`config.mk`:
```
export PLATFORM = ihp-sg13g2
export DESIGN_NAME = writeback_register_file
export DESIGN_NICKNAME = d
export VERILOG_FILES = /design/src/rtl/writeback_register_file.sv
export SDC_FILE = /design/constraint.sdc
export NUM_CORES = 2
export LEC_CHECK = 0
export ABC_CLOCK_PERIOD_IN_PS = 5400
export BUFFER_PORTS_ARGS = -buffer_cell sg13g2_buf_4
export CORE_MARGIN = 24
export CORE_UTILIZATION = 56
export DETAILED_ROUTE_END_ITERATION = 16
export GPL_ROUTABILITY_DRIVEN = 1
export HOLD_SLACK_MARGIN = 0.08
export PLACE_DENSITY_LB_ADDON = 0.12
export SLEW_MARGIN = 20
export SYNTH_ARGS = -nofsm -noshare
export SYNTH_HDL_FRONTEND = slang
export SYNTH_SLANG_ARGS = --single-unit
```
`constraint.sdc`:
```
create_clock -name clk -period 5.4 [get_ports clk]
set_clock_uncertainty 0.15 [all_clocks]
set_input_delay 1.08 -clock clk [delete_from_list [all_inputs] [get_ports clk]]
set_output_delay 1.08 -clock clk [all_outputs]
set_load 0.02 [all_outputs]
```
`src/rtl/writeback_register_file.sv`:
```
// MIPS-style write-back stage merged with the 32x32 register file.
// Selects the write-back value, writes it on the rising edge and bypasses it to both read ports.
module writeback_register_file #(
    parameter logic [31:0] SP_INIT = 32'h7FFF_EFFC,
    parameter logic [31:0] GP_INIT = 32'h1000_8000
) (
    input  logic        clk,
    input  logic        reset,
    input  logic        RegWrite_input,
    input  logic        MemToReg_input,
    input  logic        Jal_input,
    input  logic [4:0]  WriteRegister_input,
    input  logic [31:0] ReadData_input,
    input  logic [31:0] ALUResult_input,
    input  logic [31:0] LinkAddress_input,
    input  logic [4:0]  ReadRegister1,
    input  logic [4:0]  ReadRegister2,
    output logic [31:0] ReadData1_output,
    output logic [31:0] ReadData2_output,
    output logic [31:0] WriteBackData_output,
    output logic        WriteEnable_output
);

    localparam logic [4:0] LINK_REG = 5'd31;
    localparam logic [4:0] GP_REG   = 5'd28;
    localparam logic [4:0] SP_REG   = 5'd29;

    logic [31:0] regs_q [32];
    logic [31:0] regs_d [32];

    logic [31:0] write_data;
    logic [4:0]  write_dest;
    logic        write_en;

    always_comb begin
        write_data = ALUResult_input;
        if (Jal_input) begin
            write_data = LinkAddress_input;
        end else if (MemToReg_input) begin
            write_data = ReadData_input;
        end
    end

    // jal always links into $ra, whatever destination MEM/WB carries
    always_comb begin
        write_dest = Jal_input ? LINK_REG : WriteRegister_input;
        write_en   = (RegWrite_input || Jal_input) && (write_dest != 5'd0) && !reset;
    end

    always_comb begin
        regs_d = regs_q;
        if (reset) begin
            for (int i = 0; i < 32; i++) begin
                regs_d[i] = 32'd0;
            end
            regs_d[GP_REG] = GP_INIT;
            regs_d[SP_REG] = SP_INIT;
        end else if (write_en) begin
            regs_d[write_dest] = write_data;
        end
    end

    always_ff @(posedge clk) begin
        regs_q <= regs_d;
    end

    // Write-first: a read of the register being written sees the new value this cycle
    always_comb begin
        ReadData1_output = regs_q[ReadRegister1];
        ReadData2_output = regs_q[ReadRegister2];
        if (write_en && (ReadRegister1 == write_dest)) begin
            ReadData1_output = write_data;
        end
        if (write_en && (ReadRegister2 == write_dest)) begin
            ReadData2_output = write_data;
        end
        if (ReadRegister1 == 5'd0) begin
            ReadData1_output = 32'd0;
        end
        if (ReadRegister2 == 5'd0) begin
            ReadData2_output = 32'd0;
        end
    end

    assign WriteBackData_output = write_data;
    assign WriteEnable_output   = write_en;

endmodule

```
==> results.md <==
- Vias: 50400
- First-pass GRT wire length: 424000 um
- Total gr overflow: 0
- Total GRT Usage: 15.4%
- Crit path time final: 4.67 ns
- Row count: 117
- Clock buffer depth: 4
- Largest Register: regs_q
- Post-synthesis sequential area ratio: 43.5%
- Full die area: 245000 um^2
- Ys flop type: dfrbpq_1
- Max reg flops: 992
- Layout net count: 7742
- Most frequent cells in the layout: nor2_1 (1369), dfrbpq_1 (992), tiehi (992)
- Avg Vias per Cell: 6.61
- Worst setup path category: input port to output port
- Synthesized cell area: 112000 um^2
- Post_cts resized: 0
- Hold endpoint: regs_q[119]
- Iteration-0 DRC Markers: 3607
- Most common cell after layout, fill and taps aside: nor2_1
- Diode count: 0
- Overall power: 18.7 mW
- Post-CTS Hold Buffers: 0
- Post-synth top area share: 43.5%
- ANT nets after route: 0
- Root Buffer: buf_16
- FMAX: 214 MHz
- Gp weighted congestion: 0.528
- Yosys cell types: 36
- Die height: 495 um
- Worst hold slack: 0.163 ns
- Largest net degree at the start of global routing: 17
- Worst min-delay path category: flop to flop
- R2R depth: 3
- VDD IR max: 3.31 mV
- Setup tns final: 0 ns
- Final instance area: 127000 um^2
- Worst-path fanout max: 8
- Final WL: 298000 um
- Hold path cells: 2
- Number of max-cap violations: 0
- Finish-stage setup viols: 0
- Num CTS Buffers: 173
- Worst-path clk slew: 0.02 ns
- Input/output buffers: 212
- Largest stage delay, worst path: 0.39 ns
- Max-slew violation count: 0
- Regs by FF count: regs_q x992
- Number of global-route vias before repair: 49300
- Run status: complete, but fails checks
- Initial antenna violation count: 4
- Final period util: 86.5%
- Largest cells by area after synthesis: dfrbpq_1 (43%), mux4_1 (17%), nor2_1 (8.9%), a21oi_1 (8.0%), buf_4 (3.7%)
- Core ar.: 197000 um^2
- Post-Syn Instances: 5987
- Initial core utilization: 56.6%
- Pleak: 5130 nW
- Drt pass-1 iters: 5
- Worst EP required: 4.17 ns
- Mapped Avg Cell Area: 18.7 um^2
- Largest area contributor in the netlist: dfrbpq_1
- DR WL/cell: 39.1 um
- Worst-Margin Slew: 1.13 ns
- CP dominant cell by count: buf_1
- Post-DP Area: 119000 um^2
- Max-fanout violation count: 1
- Fin cells: 7628
- Final Hold Fails: 0
- Min-delay src: regs_q[119]
- Reg-to-Reg Start: regs_q[66]
- PwrDens: 147 nW/um^2
- Clk sinks: 992
- Slew HR: 55.0%
- TAP cells: 0
- Yosys Warn Count: 1
- CP max stage cell: buf_1
- Post-placement cell count: 7451
- Proportion of layout cells with a drive suffix above 1: 9.48%
- Startpoint Class: input port
- Violated checks: fanout limit
- Post CTS Setup Buffer Count: 0
- FF-to-FF End: regs_q[66]
- Die W: 495 um
- Layout area overhead: 13.7%
- Critical path data arrival time: 3.44 ns
- R2R Setup Slk: 4.68 ns
- #FFs+latches synth: 992
- DP HPWL: 236000 um
- Clock latency on the worst-skew pair: 0.41 ns
- CP Capture Type: output port
- CTS tree: built
- Crit path cell chain: buf_4 > buf_1 > buf_2 > buf_2 > buf_1 > buf_1 > mux4_1 > mux4_1 > a21oi_1 > a22oi_1 > buf_4
- Drt drc: 0
- RSZ-0062 raised after global routing: no
- H-tree Lvls: 5
- I/O Pins: 213
## Yosys cell counts (47+ instances only)
cell      number
nor2_1      1369
dfrbpq_1     992
a21oi_1      990
mux4_1       506
nand2_1      504
buf_4        282
nor2_2       171
mux2_1       168
buf_1        141
buf_8        120
buf_2        115
a21oi_2       84
a221oi_1      80
a22oi_1       71
o21ai_1       54
inv_1         50
and2_1        47
## power by group
group | internal, mW | switching, mW
sequential | 9.97 | 0.0207
combinational | 0.651 | 0.828
clock | 4.77 | 2.42
total | 15.4 | 3.27
## worst max path at each step
| stage | startpoint | endpoint | slack [ns] | depth (start not counted) |
|---|---|---|---|---|
| floorplan | ReadRegister1[0] | ReadData1_output[14] | 1.97 | 8 |
| CTS | ReadRegister2[0] | ReadData2_output[7] | 0.74 | 11 |
| detailed placement | ReadRegister2[0] | ReadData2_output[6] | 0.73 | 12 |
| global placement | ReadRegister2[0] | ReadData2_output[4] | 0.77 | 10 |
| global route | ReadRegister2[0] | ReadData2_output[7] | 0.60 | 11 |
| finish | ReadRegister2[0] | ReadData2_output[7] | 0.73 | 11 |
## critical path, delay by kind of cell
family / cells / cell delay [ns]
mux: 2 / 0.53
compound gates: 2 / 0.27
buf+inv: 7 / 1.54
## routing by layer
layer   track usage (%)  routed length (um)  vias to the layer above  part of all wire, %
Metal5           0.0969                 957                        -                 0.32
Metal2             35.2              140000                    23800                   47
Metal4             1.70               20200                       70                  6.8
Metal1                -                   -                    24600                    -
Metal3             25.6              137000                     1969                   46
## cell type report
type | instances | area [um^2]
fill | 9598 | 70300
sequential | 992 | 48600
clock buffer | 177 | 8030
inverter | 68 | 403
timing repair buffer | 1151 | 10000
multi-input combinational | 4248 | 52800
tie | 992 | 7200
## stage by stage
step	setup slack, ns	util [%]
after floorplan	1.97	-
after global placement	0.773	60.3
after detailed placement	0.732	60.3
after CTS	0.739	64.4
after global routing	0.598	64.4
final	0.729	64.4
## cells by family after synthesis
| group | share of synthesized area (%) |
|---|---|
| xor+xnor | 0.0780 |
| buf+inv | 9.22 |
| simple gates | 15.9 |
| mux | 20.0 |
| compound gates | 11.3 |
| other cells | 0.00650 |
| flops | 43.5 |
Power figures use the tool's default switching activity.
